**src/rtl/player_motion_ctrl_pkg.sv**
```systemverilog
`default_nettype none
// ============================================================================
// Module   : game_pkg
// Brief    : Shared geometry constants and state encodings for the player
//            motion controller and its renderer-facing interface.
// Revision : 1.0 - initial release
// ============================================================================
package game_pkg;

  localparam int SCREEN_W  = 1440;
  localparam int MAP_H     = 864;
  localparam int PLAYER_SZ = 48;
  localparam int TILE      = 16;

  // Per-frame sequencer states; DONE is terminal until reset.
  typedef enum logic [2:0] {
    ST_WAIT    = 3'd0,
    ST_RESOLVE = 3'd1,
    ST_MOVE    = 3'd2,
    ST_ACK     = 3'd3,
    ST_DONE    = 3'd4
  } state_t;

  // Axis handled by the next MOVE step.
  typedef enum logic {
    PH_X = 1'b0,
    PH_Y = 1'b1
  } phase_t;

endpackage
`default_nettype wire

```
**src/rtl/player_motion_ctrl_if.sv**
```systemverilog
`default_nettype none
// ============================================================================
// Module   : player_motion_ctrl_if
// Brief    : Bundle between the game/renderer side and the motion controller.
//            master = renderer/frame timing side, slave = motion controller.
// Revision : 1.0 - initial release
// ============================================================================
interface player_motion_ctrl_if;
  logic        frame_tick;
  logic        btn_left;
  logic        btn_right;
  logic        btn_jump;
  logic        col_detected;
  logic        outbounds;
  logic        game_win;
  logic [10:0] blkpos_x;
  logic [9:0]  blkpos_y;
  logic [11:0] x_shift;
  logic        rst_col_det;

  modport master (
    output frame_tick, btn_left, btn_right, btn_jump,
    output col_detected, outbounds, game_win,
    input  blkpos_x, blkpos_y, x_shift, rst_col_det
  );

  modport slave (
    input  frame_tick, btn_left, btn_right, btn_jump,
    input  col_detected, outbounds, game_win,
    output blkpos_x, blkpos_y, x_shift, rst_col_det
  );
endinterface
`default_nettype wire

```
**src/rtl/player_motion_ctrl_btn_sync.sv**
```systemverilog
`default_nettype none
// ============================================================================
// Module   : btn_sync
// Brief    : Two-flop synchroniser for an asynchronous push button, plus a
//            one-cycle pulse on the synchronised rising edge.
// Revision : 1.0 - initial release
// ============================================================================
module btn_sync (
  input  logic clk,
  input  logic rst,
  input  logic btn_i,
  output logic level_o,
  output logic rise_o
);
  // [0],[1] form the synchroniser; [2] holds the previous synced level.
  logic [2:0] sync_q;

  // Shift the raw button through the synchroniser and edge history.
  always_ff @(posedge clk) begin
    if (rst) sync_q <= '0;
    else     sync_q <= {sync_q[1:0], btn_i};
  end

  assign level_o = sync_q[1];
  assign rise_o  = sync_q[1] & ~sync_q[2];
endmodule
`default_nettype wire

```
**src/rtl/player_motion_ctrl.sv**
```systemverilog
`default_nettype none
// ============================================================================
// Module   : player_motion_ctrl
// Brief    : Per-frame player physics and map scroll. Alternates X and Y move
//            frames so a collision reported by the renderer maps to one axis.
//            Build option: define AIR_JUMP_EN to allow one extra mid-air jump.
// Revision : 1.0 - initial release
// ============================================================================
module player_motion_ctrl
  import game_pkg::*;
#(
  parameter int SPEED     = 4,
  parameter int GRAV      = 1,
  parameter int JUMP_V    = 20,
  parameter int VMAX      = 12,
  parameter int SCROLL_X  = 672,
  parameter int MAX_SHIFT = 3360,
  parameter int SPAWN_X   = 96,
  parameter int SPAWN_Y   = 720
) (
  input logic                 clk,
  input logic                 rst,
  player_motion_ctrl_if.slave bus
);
  localparam logic [10:0]       C_SPAWN_X = 11'(SPAWN_X);
  localparam logic [9:0]        C_SPAWN_Y = 10'(SPAWN_Y);
  localparam logic [11:0]       C_SPEED   = 12'(SPEED);
  localparam logic [11:0]       C_XMAX    = 12'(SCREEN_W - PLAYER_SZ);
  localparam logic [11:0]       C_SCROLL  = 12'(SCROLL_X);
  localparam logic [11:0]       C_MAXSH   = 12'(MAX_SHIFT);
  localparam logic signed [7:0] C_GRAV    = 8'(GRAV);
  localparam logic signed [7:0] C_VMAX    = 8'(VMAX);
  localparam logic signed [7:0] C_JUMP    = 8'(-JUMP_V);

  state_t state_q, state_d;
  phase_t phase_q;
  logic [10:0] pos_x_q, safe_x_q, move_x_d;
  logic [9:0]  pos_y_q, safe_y_q, move_y_d;
  logic [11:0] shift_q, safe_s_q, move_s_d, x_sum;
  logic signed [7:0]  vy_q, move_vy_d, vy_new;
  logic signed [10:0] y_sum;
  logic grounded_q, move_grounded_d, last_y_q, jump_req_q, jump_now;
  logic rst_col_det_q, rst_col_det_d;
  logic [1:0] tick_sr_q;
`ifdef AIR_JUMP_EN
  logic air_armed_q, move_air_d;
`endif

  // Button synchronisers: [0]=left, [1]=right, [2]=jump.
  logic [2:0] btn_raw, btn_level, btn_rise;
  assign btn_raw = {bus.btn_jump, bus.btn_right, bus.btn_left};
  for (genvar gi = 0; gi < 3; gi++) begin : g_btn
    btn_sync u_sync (.clk(clk), .rst(rst), .btn_i(btn_raw[gi]),
                     .level_o(btn_level[gi]), .rise_o(btn_rise[gi]));
  end
  // Only the jump button is edge-triggered; left/right act on level.
  logic unused_rise;
  assign unused_rise = &{1'b0, btn_rise[1:0]};

  // Sequencer state register.
  always_ff @(posedge clk) begin
    if (rst) state_q <= ST_WAIT;
    else     state_q <= state_d;
  end

  // Next state; rst_col_det fires in ACK, or tick+3 while frozen in DONE.
  always_comb begin
    state_d = state_q;
    case (state_q)
      ST_WAIT:    if (bus.frame_tick) state_d = ST_RESOLVE;
      ST_RESOLVE: state_d = bus.game_win ? ST_DONE : ST_MOVE;
      ST_MOVE:    state_d = ST_ACK;
      ST_ACK:     state_d = ST_WAIT;
      ST_DONE:    state_d = ST_DONE;
      default:    state_d = ST_WAIT;
    endcase
    rst_col_det_d = (state_d == ST_ACK) || ((state_q == ST_DONE) && tick_sr_q[1]);
  end

  // Candidate positions/velocity for this frame's MOVE step.
  always_comb begin
    move_x_d        = pos_x_q;
    move_s_d        = shift_q;
    move_y_d        = pos_y_q;
    move_vy_d       = vy_q;
    move_grounded_d = grounded_q;
`ifdef AIR_JUMP_EN
    move_air_d      = air_armed_q;
`endif
    x_sum    = {1'b0, pos_x_q} + C_SPEED;
    jump_now = jump_req_q | btn_rise[2];
    vy_new   = vy_q;
    // Horizontal: scroll the map once the player is past the scroll line.
    if (btn_level[1] && !btn_level[0]) begin
      if (({1'b0, pos_x_q} >= C_SCROLL) && ((shift_q + C_SPEED) <= C_MAXSH))
        move_s_d = shift_q + C_SPEED;
      else if (x_sum > C_XMAX)
        move_x_d = C_XMAX[10:0];
      else
        move_x_d = x_sum[10:0];
    end else if (btn_level[0] && !btn_level[1]) begin
      if ({1'b0, pos_x_q} < C_SPEED) move_x_d = '0;
      else                           move_x_d = pos_x_q - C_SPEED[10:0];
    end
    // Vertical: a grounded player keeps getting gravity so the next
    // collision re-confirms the ground contact.
    if (jump_now && grounded_q) begin
      vy_new          = C_JUMP;
      move_grounded_d = 1'b0;
    end
`ifdef AIR_JUMP_EN
    else if (jump_now && air_armed_q) begin
      vy_new     = C_JUMP;
      move_air_d = 1'b0;
    end
`endif
    else if (vy_q >= (C_VMAX - C_GRAV)) vy_new = C_VMAX;
    else                                vy_new = vy_q + C_GRAV;
    y_sum = $signed({1'b0, pos_y_q}) + $signed({{3{vy_new[7]}}, vy_new});
    if (y_sum[10]) begin
      move_y_d  = '0;
      move_vy_d = '0;
    end else begin
      move_y_d  = y_sum[9:0];
      move_vy_d = vy_new;
    end
  end

  // Frame datapath: resolve last frame's renderer flags, then move one axis.
  always_ff @(posedge clk) begin
    if (rst) begin
      pos_x_q <= C_SPAWN_X;  pos_y_q <= C_SPAWN_Y;  shift_q <= '0;
      safe_x_q <= C_SPAWN_X; safe_y_q <= C_SPAWN_Y; safe_s_q <= '0;
      vy_q <= '0; grounded_q <= 1'b0; phase_q <= PH_X; last_y_q <= 1'b0;
      jump_req_q <= 1'b0; tick_sr_q <= '0; rst_col_det_q <= 1'b0;
`ifdef AIR_JUMP_EN
      air_armed_q <= 1'b1;
`endif
    end else begin
      tick_sr_q     <= {tick_sr_q[0], bus.frame_tick};
      rst_col_det_q <= rst_col_det_d;
      if (btn_rise[2]) jump_req_q <= 1'b1;
      case (state_q)
        ST_RESOLVE: begin
          if (!bus.game_win) begin
            if (bus.outbounds) begin
              pos_x_q <= C_SPAWN_X;  pos_y_q <= C_SPAWN_Y;  shift_q <= '0;
              safe_x_q <= C_SPAWN_X; safe_y_q <= C_SPAWN_Y; safe_s_q <= '0;
              vy_q <= '0; grounded_q <= 1'b0; phase_q <= PH_X; last_y_q <= 1'b0;
`ifdef AIR_JUMP_EN
              air_armed_q <= 1'b1;
`endif
            end else if (bus.col_detected) begin
              pos_x_q <= safe_x_q; pos_y_q <= safe_y_q; shift_q <= safe_s_q;
              if (last_y_q) begin
                // Falling into something is a landing; rising is a head bump.
                if (!vy_q[7]) begin
                  grounded_q <= 1'b1;
`ifdef AIR_JUMP_EN
                  air_armed_q <= 1'b1;
`endif
                end
                vy_q <= '0;
              end
            end else begin
              safe_x_q <= pos_x_q; safe_y_q <= pos_y_q; safe_s_q <= shift_q;
              if (last_y_q) grounded_q <= 1'b0;
            end
          end
        end
        ST_MOVE: begin
          phase_q  <= (phase_q == PH_X) ? PH_Y : PH_X;
          last_y_q <= (phase_q == PH_Y);
          if (phase_q == PH_X) begin
            pos_x_q <= move_x_d;
            shift_q <= move_s_d;
          end else begin
            pos_y_q    <= move_y_d;
            vy_q       <= move_vy_d;
            grounded_q <= move_grounded_d;
            jump_req_q <= 1'b0;
`ifdef AIR_JUMP_EN
            air_armed_q <= move_air_d;
`endif
          end
        end
        default: ;
      endcase
    end
  end

  assign bus.blkpos_x    = pos_x_q;
  assign bus.blkpos_y    = pos_y_q;
  assign bus.x_shift     = shift_q;
  assign bus.rst_col_det = rst_col_det_q;
endmodule
`default_nettype wire
```
**src/flat_wrapper.sv**
```systemverilog
// flat-port wrapper written by rule: the top's interface ports become plain ports
module player_motion_ctrl_flat import game_pkg::*;
#(
  parameter int SPEED     = 4,
  parameter int GRAV      = 1,
  parameter int JUMP_V    = 20,
  parameter int VMAX      = 12,
  parameter int SCROLL_X  = 672,
  parameter int MAX_SHIFT = 3360,
  parameter int SPAWN_X   = 96,
  parameter int SPAWN_Y   = 720
)
  (clk, rst, bus_frame_tick, bus_btn_left, bus_btn_right, bus_btn_jump, bus_col_detected, bus_outbounds, bus_game_win, bus_blkpos_x, bus_blkpos_y, bus_x_shift, bus_rst_col_det);
  player_motion_ctrl_if bus_i ();
  input logic clk;
  input logic rst;
  input wire logic [$bits(bus_i.frame_tick)-1:0] bus_frame_tick;
  input wire logic [$bits(bus_i.btn_left)-1:0] bus_btn_left;
  input wire logic [$bits(bus_i.btn_right)-1:0] bus_btn_right;
  input wire logic [$bits(bus_i.btn_jump)-1:0] bus_btn_jump;
  input wire logic [$bits(bus_i.col_detected)-1:0] bus_col_detected;
  input wire logic [$bits(bus_i.outbounds)-1:0] bus_outbounds;
  input wire logic [$bits(bus_i.game_win)-1:0] bus_game_win;
  output wire logic [$bits(bus_i.blkpos_x)-1:0] bus_blkpos_x;
  output wire logic [$bits(bus_i.blkpos_y)-1:0] bus_blkpos_y;
  output wire logic [$bits(bus_i.x_shift)-1:0] bus_x_shift;
  output wire logic [$bits(bus_i.rst_col_det)-1:0] bus_rst_col_det;
  assign bus_i.frame_tick = bus_frame_tick;
  assign bus_i.btn_left = bus_btn_left;
  assign bus_i.btn_right = bus_btn_right;
  assign bus_i.btn_jump = bus_btn_jump;
  assign bus_i.col_detected = bus_col_detected;
  assign bus_i.outbounds = bus_outbounds;
  assign bus_i.game_win = bus_game_win;
  assign bus_blkpos_x = bus_i.blkpos_x;
  assign bus_blkpos_y = bus_i.blkpos_y;
  assign bus_x_shift = bus_i.x_shift;
  assign bus_rst_col_det = bus_i.rst_col_det;
  player_motion_ctrl #(.SPEED(SPEED), .GRAV(GRAV), .JUMP_V(JUMP_V), .VMAX(VMAX), .SCROLL_X(SCROLL_X), .MAX_SHIFT(MAX_SHIFT), .SPAWN_X(SPAWN_X), .SPAWN_Y(SPAWN_Y)) u_core (.clk(clk), .rst(rst), .bus(bus_i));
endmodule
```
**config.mk**
```make
export PLATFORM = ihp-sg13g2
export DESIGN_NAME = player_motion_ctrl_flat
export DESIGN_NICKNAME = d
export VERILOG_FILES = /design/src/rtl/player_motion_ctrl_pkg.sv /design/src/rtl/player_motion_ctrl_if.sv /design/src/rtl/player_motion_ctrl_btn_sync.sv /design/src/rtl/player_motion_ctrl.sv /design/src/flat_wrapper.sv
export SDC_FILE = /design/constraint.sdc
export NUM_CORES = 1
export LEC_CHECK = 0
export BUFFER_PORTS_ARGS = -buffer_cell sg13g2_buf_2
export CORE_MARGIN = 24
export CORE_UTILIZATION = 25
export DETAILED_ROUTE_END_ITERATION = 7
export HOLD_SLACK_MARGIN = 0.03
export SLEW_MARGIN = 0
export SYNTH_ARGS = -nofsm -noshare
export SYNTH_HDL_FRONTEND = slang
export SYNTH_SLANG_ARGS = --single-unit
```
**constraint.sdc**
```tcl
create_clock -name clk -period 2.18 [get_ports clk]
set_clock_uncertainty 0.2 [all_clocks]
set_input_delay 0.327 -clock clk [delete_from_list [all_inputs] [get_ports clk]]
set_output_delay 0.327 -clock clk [all_outputs]
set_load 0.005 [all_outputs]
```
Word level (Yosys, flattened, before mapping)
Index checks and enable logic that the tools add are counted.
Widths: inputs -> output; s select.
Operators by class
  $add $sub $neg: 5
  $lt $le $gt $ge: 5
  equality and inequality tests: 16
  multiplexer cells: 52
  bitwise logic cells: 4
  reductions and logical operators: 17
Operators with widths (count)
  $mux 11: 9
  $mux 12: 6
  $mux 8: 8
  $mux 10: 5
  $pmux 12 s2: 1
  $pmux 11 s2: 1
  $pmux 10 s2: 1
  $pmux 8 s2: 1
  $reduce_and 5->1: 3
  $mux 1: 14
  $add 11x3->12 const B: 1
  $add 12x3->12 const B: 1
  $gt 12x11->1 const B: 1
  $le 12x12->1 const B: 1
  $pmux 3 s4: 1
  $add 11x8->11: 1
  $ge 11x10->1 const B: 1
  $lt 11x3->1 const B: 1
  $sub 11x3->11 const B: 1
  $add 8x2->8 const B: 1
  $ge 8x5->1 const B: 1
  $ne 2x1->1 const B: 4
  $eq 3x2->1 const B: 2
  $mux 3: 2
  other kinds (19): 31
Storage, ports and cells
  register bits: 91
  input port bits: 9
  output and inout bits: 34
  logic and storage cells: 116

Longest topological paths before layout
  depth after elaboration: 9
  depth in mapped cells: 14
  mapped depth without buffers: 10

By module
A second synthesis with hierarchy kept.
Unflattened totals
  cell total of the unflattened synthesis: 767
  area total of the unflattened synthesis: 10946.0 µm²
Modules (own cells, without submodules)
  player_motion_ctrl: times used 1, cells an instance 743, area an instance 10352.7 µm², sequential area each 4115.1 µm²
  btn_sync: times used 3, cells an instance 8, area an instance 197.8 µm², sequential area each 147.0 µm²

Least setup slack after synthesis
OpenSTA, ideal clock, no wires.
  kind: register to register
  start: register u_core.vy_q[2]
  end: register u_core.pos_y_q[0], in the netlist u_core.bus.blkpos_y[0]
  setup time: 127 ps
  data arrival time: 1577 ps
  required time: 1853 ps
  setup slack: 275 ps
  stages on the path, launching flop included: 15
  buffers on the path: 4
  clock period less this slack: 1905 ps
  cells stage by stage: dfrbpq_1 buf_8 nand4_1 buf_2 xnor2_1 and4_1 buf_2 nor2_1 a21o_2 a21o_1 buf_2 a21oi_2 and2_2 a22oi_1 o21ai_1
On the way
  word-level cells in the longest chain between the ends: 7
  elaborated cells between the ends (all ways): 8
  those cells by class: 2 x add/sub; 1 x order compare; 5 x mux
RTL lines
  from (decl): line player_motion_ctrl.sv:40  | logic signed [7:0] vy_q, move_vy_d, vy_new;
  from (signal assigned): line player_motion_ctrl.sv:179  | vy_q <= move_vy_d;
  $add 8x2->8 or $ge 8x5->1 (tied branches): line player_motion_ctrl.sv:118, player_motion_ctrl.sv:117
  $mux 8 *: line player_motion_ctrl.sv:117  | else if (vy_q >= (C_VMAX - C_GRAV)) vy_new = C_VMAX;
  $mux 8 *: line player_motion_ctrl.sv:107  | if (jump_now && grounded_q) begin
  $add 11x8->11 *: line player_motion_ctrl.sv:119  | y_sum = $signed({1'b0, pos_y_q}) + $signed({{3{vy_new[7]}}, vy_new});
  $mux 10 *: line player_motion_ctrl.sv:120  | if (y_sum[10]) begin
  $mux 10 *: line player_motion_ctrl.sv:174  | if (phase_q == PH_X) begin
  $pmux 10 s2 *: line player_motion_ctrl.sv:143  | case (state_q)
  to (signal assigned): line player_motion_ctrl.sv:154  | pos_x_q <= safe_x_q; pos_y_q <= safe_y_q; shift_q <= safe_s_q;
  to (signal assigned): line player_motion_ctrl.sv:178  | pos_y_q <= move_y_d;
  to (decl): line player_motion_ctrl.sv:38  | logic [9:0] pos_y_q, safe_y_q, move_y_d;
Mark *: on every way between the ends. The rest lies on a longest branch, timed or not. The select of a mux whose other input is x is not followed.
A chain may end at the register's enable or synchronous reset.

Worst setup path after layout
  start: register u_core.vy_q[1]
  end: register u_core.vy_q[4]
On the way
  word-level cells in the longest chain between the ends: 7
  elaborated cells between the ends (all ways): 8
  those cells by class: 2 x add/sub; 1 x order compare; 5 x mux
RTL lines (line)
  $add 8x2->8 or $ge 8x5->1 (tied branches): player_motion_ctrl.sv:118, player_motion_ctrl.sv:117
  $mux 8 *: player_motion_ctrl.sv:117
  $mux 8 *: player_motion_ctrl.sv:107
  $add 11x8->11: player_motion_ctrl.sv:119
  $mux 8 *: player_motion_ctrl.sv:120
  $mux 8 *: player_motion_ctrl.sv:174
  $pmux 8 s2 *: player_motion_ctrl.sv:143
Marks and branches as above.

==> impl_results.md <==
- Status: complete, but fails checks
- Failing checks: max-fanout violations
- CP Max Fanout: 6
- Critical Path, Cell by Cell: nand4_1, buf_2, xnor2_1, and4_2, nor2_1, a21o_2, a21o_1, a21oi_2, buf_1, and2_2, nand3_1, a21oi_1
- Register area share after synthesis: 43.2%
- Arrival time worst endpoint: 2.08 ns
- Initial Util: 25.4%
- Pwr dens: 338 mW/mm²
- Total vias in the final route: 5,393
- 1st-iter DRT viols: 281
- Leak: 1.82 µW
- Row count: 53
- Stages on worst setup path: 12
- Worst hold path cell count: 2
- RR Startpoint: u_core.vy_q[1]$_SDFFE_PP0P_
- Fillers: 2,785
- # DRC: 0
- CTS tree: built
- Well Taps: 0
- CTS H-Tree Depth: 4
- Max VDD drop: 5.49 mV
- Ant. Diodes: 0
- Dpl hpwl: 17,200 µm
- Avg Inst Size Synth: 14.3 µm²
- HP Class: primary input to flip-flop
- Die Span Y: 251 µm
- Root buf cell: buf_8
- Hold WS: 0.0493 ns
- CP max stage cell: dfrbpq_1
- # setup viols final: 0
- Critical path origin: u_core.vy_q[1]$_SDFFE_PP0P_
- CTS Buffer Depth: 2
- Minimum clock period: 2.12 ns
- Area grow syn2layout: 19.2%
- Placed insts: 859
- Post-synthesis cell type count: 37
- Min-delay src: rst
- Clock sink count: 91
- Largest net degree at the start of global routing: 17
- Worst slew margin: 86.6%
- Number of global-route vias before repair: 5,372
- Area share of the largest cell type after synthesis: 43.2%
- CP max stage delay: 0.24 ns
- Worst reg2reg path depth: 12
- Drt wl/cell: 24.7 µm
- CP required: 2.13 ns
- Pins over their fanout limit: 1
- Post-Route WL: 22,200 µm
- Die area: 0.0631 mm²
- Total grt overflow: 0
- FMAX: 0.471 GHz
- Max-slew violation count: 0
- Non-Filler Instances: 901
- Placed Area: 0.0113 mm²
- Port Buffer Count: 42
- Share of cells above drive strength 1: 9.88%
- Synth Cell Area: 0.0103 mm²
- Crit path buffers/inverters: 2
- #FFs+latches synth: 91
- # IOs: 43
- Syn. warnings: 1
- Final number of hold-violating endpoints: 0
- Period utilization: 97.4%
- Initial antenna violation count: 0
- Inserted Clock Buffers: 17
- # Max-Cap Violations: 0
- Antenna viol nets, final: 0
- Actual slew at the worst max-slew pin: 0.336 ns
- Final TNS setup: 0 ns
- Global-route wire length before repair: 34,800 µm
- Final Net Count: 907
- Core footprint: 0.0407 mm²
- Crit Path Category: flip-flop to flip-flop
- Die X: 251 µm
- Crit path max-delay family: simple AND/OR/NAND/NOR gates
- Global placement routability congestion: 0.462
- Worst Setup End Kind: flip-flop
- GRT Overall Usage: 4.77%
- Clock Latency Late Sink: 0.31 ns
- Drt first pass iters: 4
- Mapped Cells: 719
- Final instance area: 0.0123 mm²
- Worst-path clk slew: 0.03 ns
- Routed vias/inst: 5.99
- RSZ-0062 raised after global routing: true
- Startpoint Class: flip-flop
- Area contributors post-synth: dfrbpq_1 43%, a21oi_1 6.7%, nor2_1 5.5%
- Yosys top cell by area: dfrbpq_1
==> power breakdown <==
group	internal, µW	switching [µW]
clock	1110	536
sequential	2270	18.2
combinational	79.5	149
total	3450	703
==> cells by family after synthesis <==
logic type,Yosys count,share of synthesized area (%)
and+or+nand+nor,293,24.6
AOI/OAI and AO/OA,210,20.4
buffers and inverters,100,7.94
DFF,91,43.2
xor gates and xnor gates,13,1.83
muxes,11,1.95
other,1,0.0704
==> per-stage QoR <==
step	power, µW	utilization [%]	worst slack (ns)
floorplan	2450	-	0.275
global placement	2520	27.8	-0.00746
detailed placement	2520	27.8	-0.104
CTS	4180	30.0	0.0453
global route	4290	30.2	-0.0424
finish	4150	30.2	0.0561
==> registers in the layout, summed over array words and instances (netlist names) <==
signal	flops
u_core.bus.x_shift	12
u_core.safe_s_q	12
u_core.bus.blkpos_x	11
u_core.safe_x_q	11
u_core.bus.blkpos_y	10
u_core.safe_y_q	10
u_core.vy_q	8
u_core.g_btn.u_sync.sync_q	7
u_core.state_q	3
u_core.tick_sr_q	2
u_core.bus.rst_col_det	1
u_core.grounded_q	1
u_core.jump_req_q	1
u_core.last_y_q	1
u_core.phase_q	1
==> path summary, 6_finish.rpt <==
check / end / slack [ns]
min reg2reg: u_core.tick_sr_q[1]$_SDFF_PP0_ / 0.06
max reg2reg: u_core.vy_q[4]$_SDFFE_PP0P_ / 0.06
min: u_core.safe_y_q[4]$_SDFFE_PP1P_ / 0.05
max: u_core.vy_q[4]$_SDFFE_PP0P_ / 0.06
==> layout make-up <==
type	instances	area, µm²	area share, %
flip-flops and latches	91	4460	36.3
tie cells	91	660	5.37
multi-input cells	527	5040	41.0
clock inverters	5	27.2	0.221
inverters	27	147	1.20
repair buffers	143	1200	9.80
clock buffers	17	749	6.10
==> layout by cell type (no fill, tap or decap), types with 5 or more instances in the layout <==
cell       n
nand4_1    8
buf_16    16
mux2_1    10
a221oi_1   7
buf_1     83
a22oi_1   51
or3_1      5
nand2_1   57
or2_1     15
o21ai_1   60
dfrbpq_1  89
nand3_1   17
tiehi     91
nor3_1    24
xnor2_1    9
and2_1    21
nand2b_1  21
nor2b_1   23
and3_1     5
a21o_1    12
inv_1     32
nor2_1    78
buf_2     54
a21oi_1   76
==> cells in the mapped netlist (all sizes together) <==
| master | number |
|---|---|
| a21o | 13 |
| a21oi | 79 |
| a221oi | 7 |
| a22oi | 51 |
| and2 | 22 |
| and3 | 6 |
| and4 | 4 |
| buf | 73 |
| dfrbpq | 91 |
| inv | 27 |
| mux2 | 11 |
| nand2 | 59 |
| nand2b | 21 |
| nand3 | 17 |
| nand3b | 4 |
| nand4 | 8 |
| nor2 | 78 |
| nor2b | 23 |
| nor3 | 27 |
| nor4 | 4 |
| o21ai | 60 |
| or2 | 15 |
| or3 | 5 |
| tiehi | 1 |
| xnor2 | 9 |
| xor2 | 4 |
==> layer usage <==
| layer | GRT usage (%) | wire length, µm | vias up |
|---|---|---|---|
| Metal1 | - | - | 2817 |
| Metal2 | 11.5 | 11400 | 2435 |
| Metal3 | 7.84 | 10100 | 139 |
| Metal4 | 0.0767 | 738 | 2 |
| Metal5 | 0 | 9 | - |
==> repair_timing <==
item | in CTS | in global routing
resized for setup | 0 | 10
endpoints found under the setup margin | 13 | 16
hold buffers | 4 | 0
hold endpoints to repair | 4 | 0
setup buffers | 6 | 10
pin swaps | 3 | 11
No activity file was read; power rests on OpenSTA's default activity.
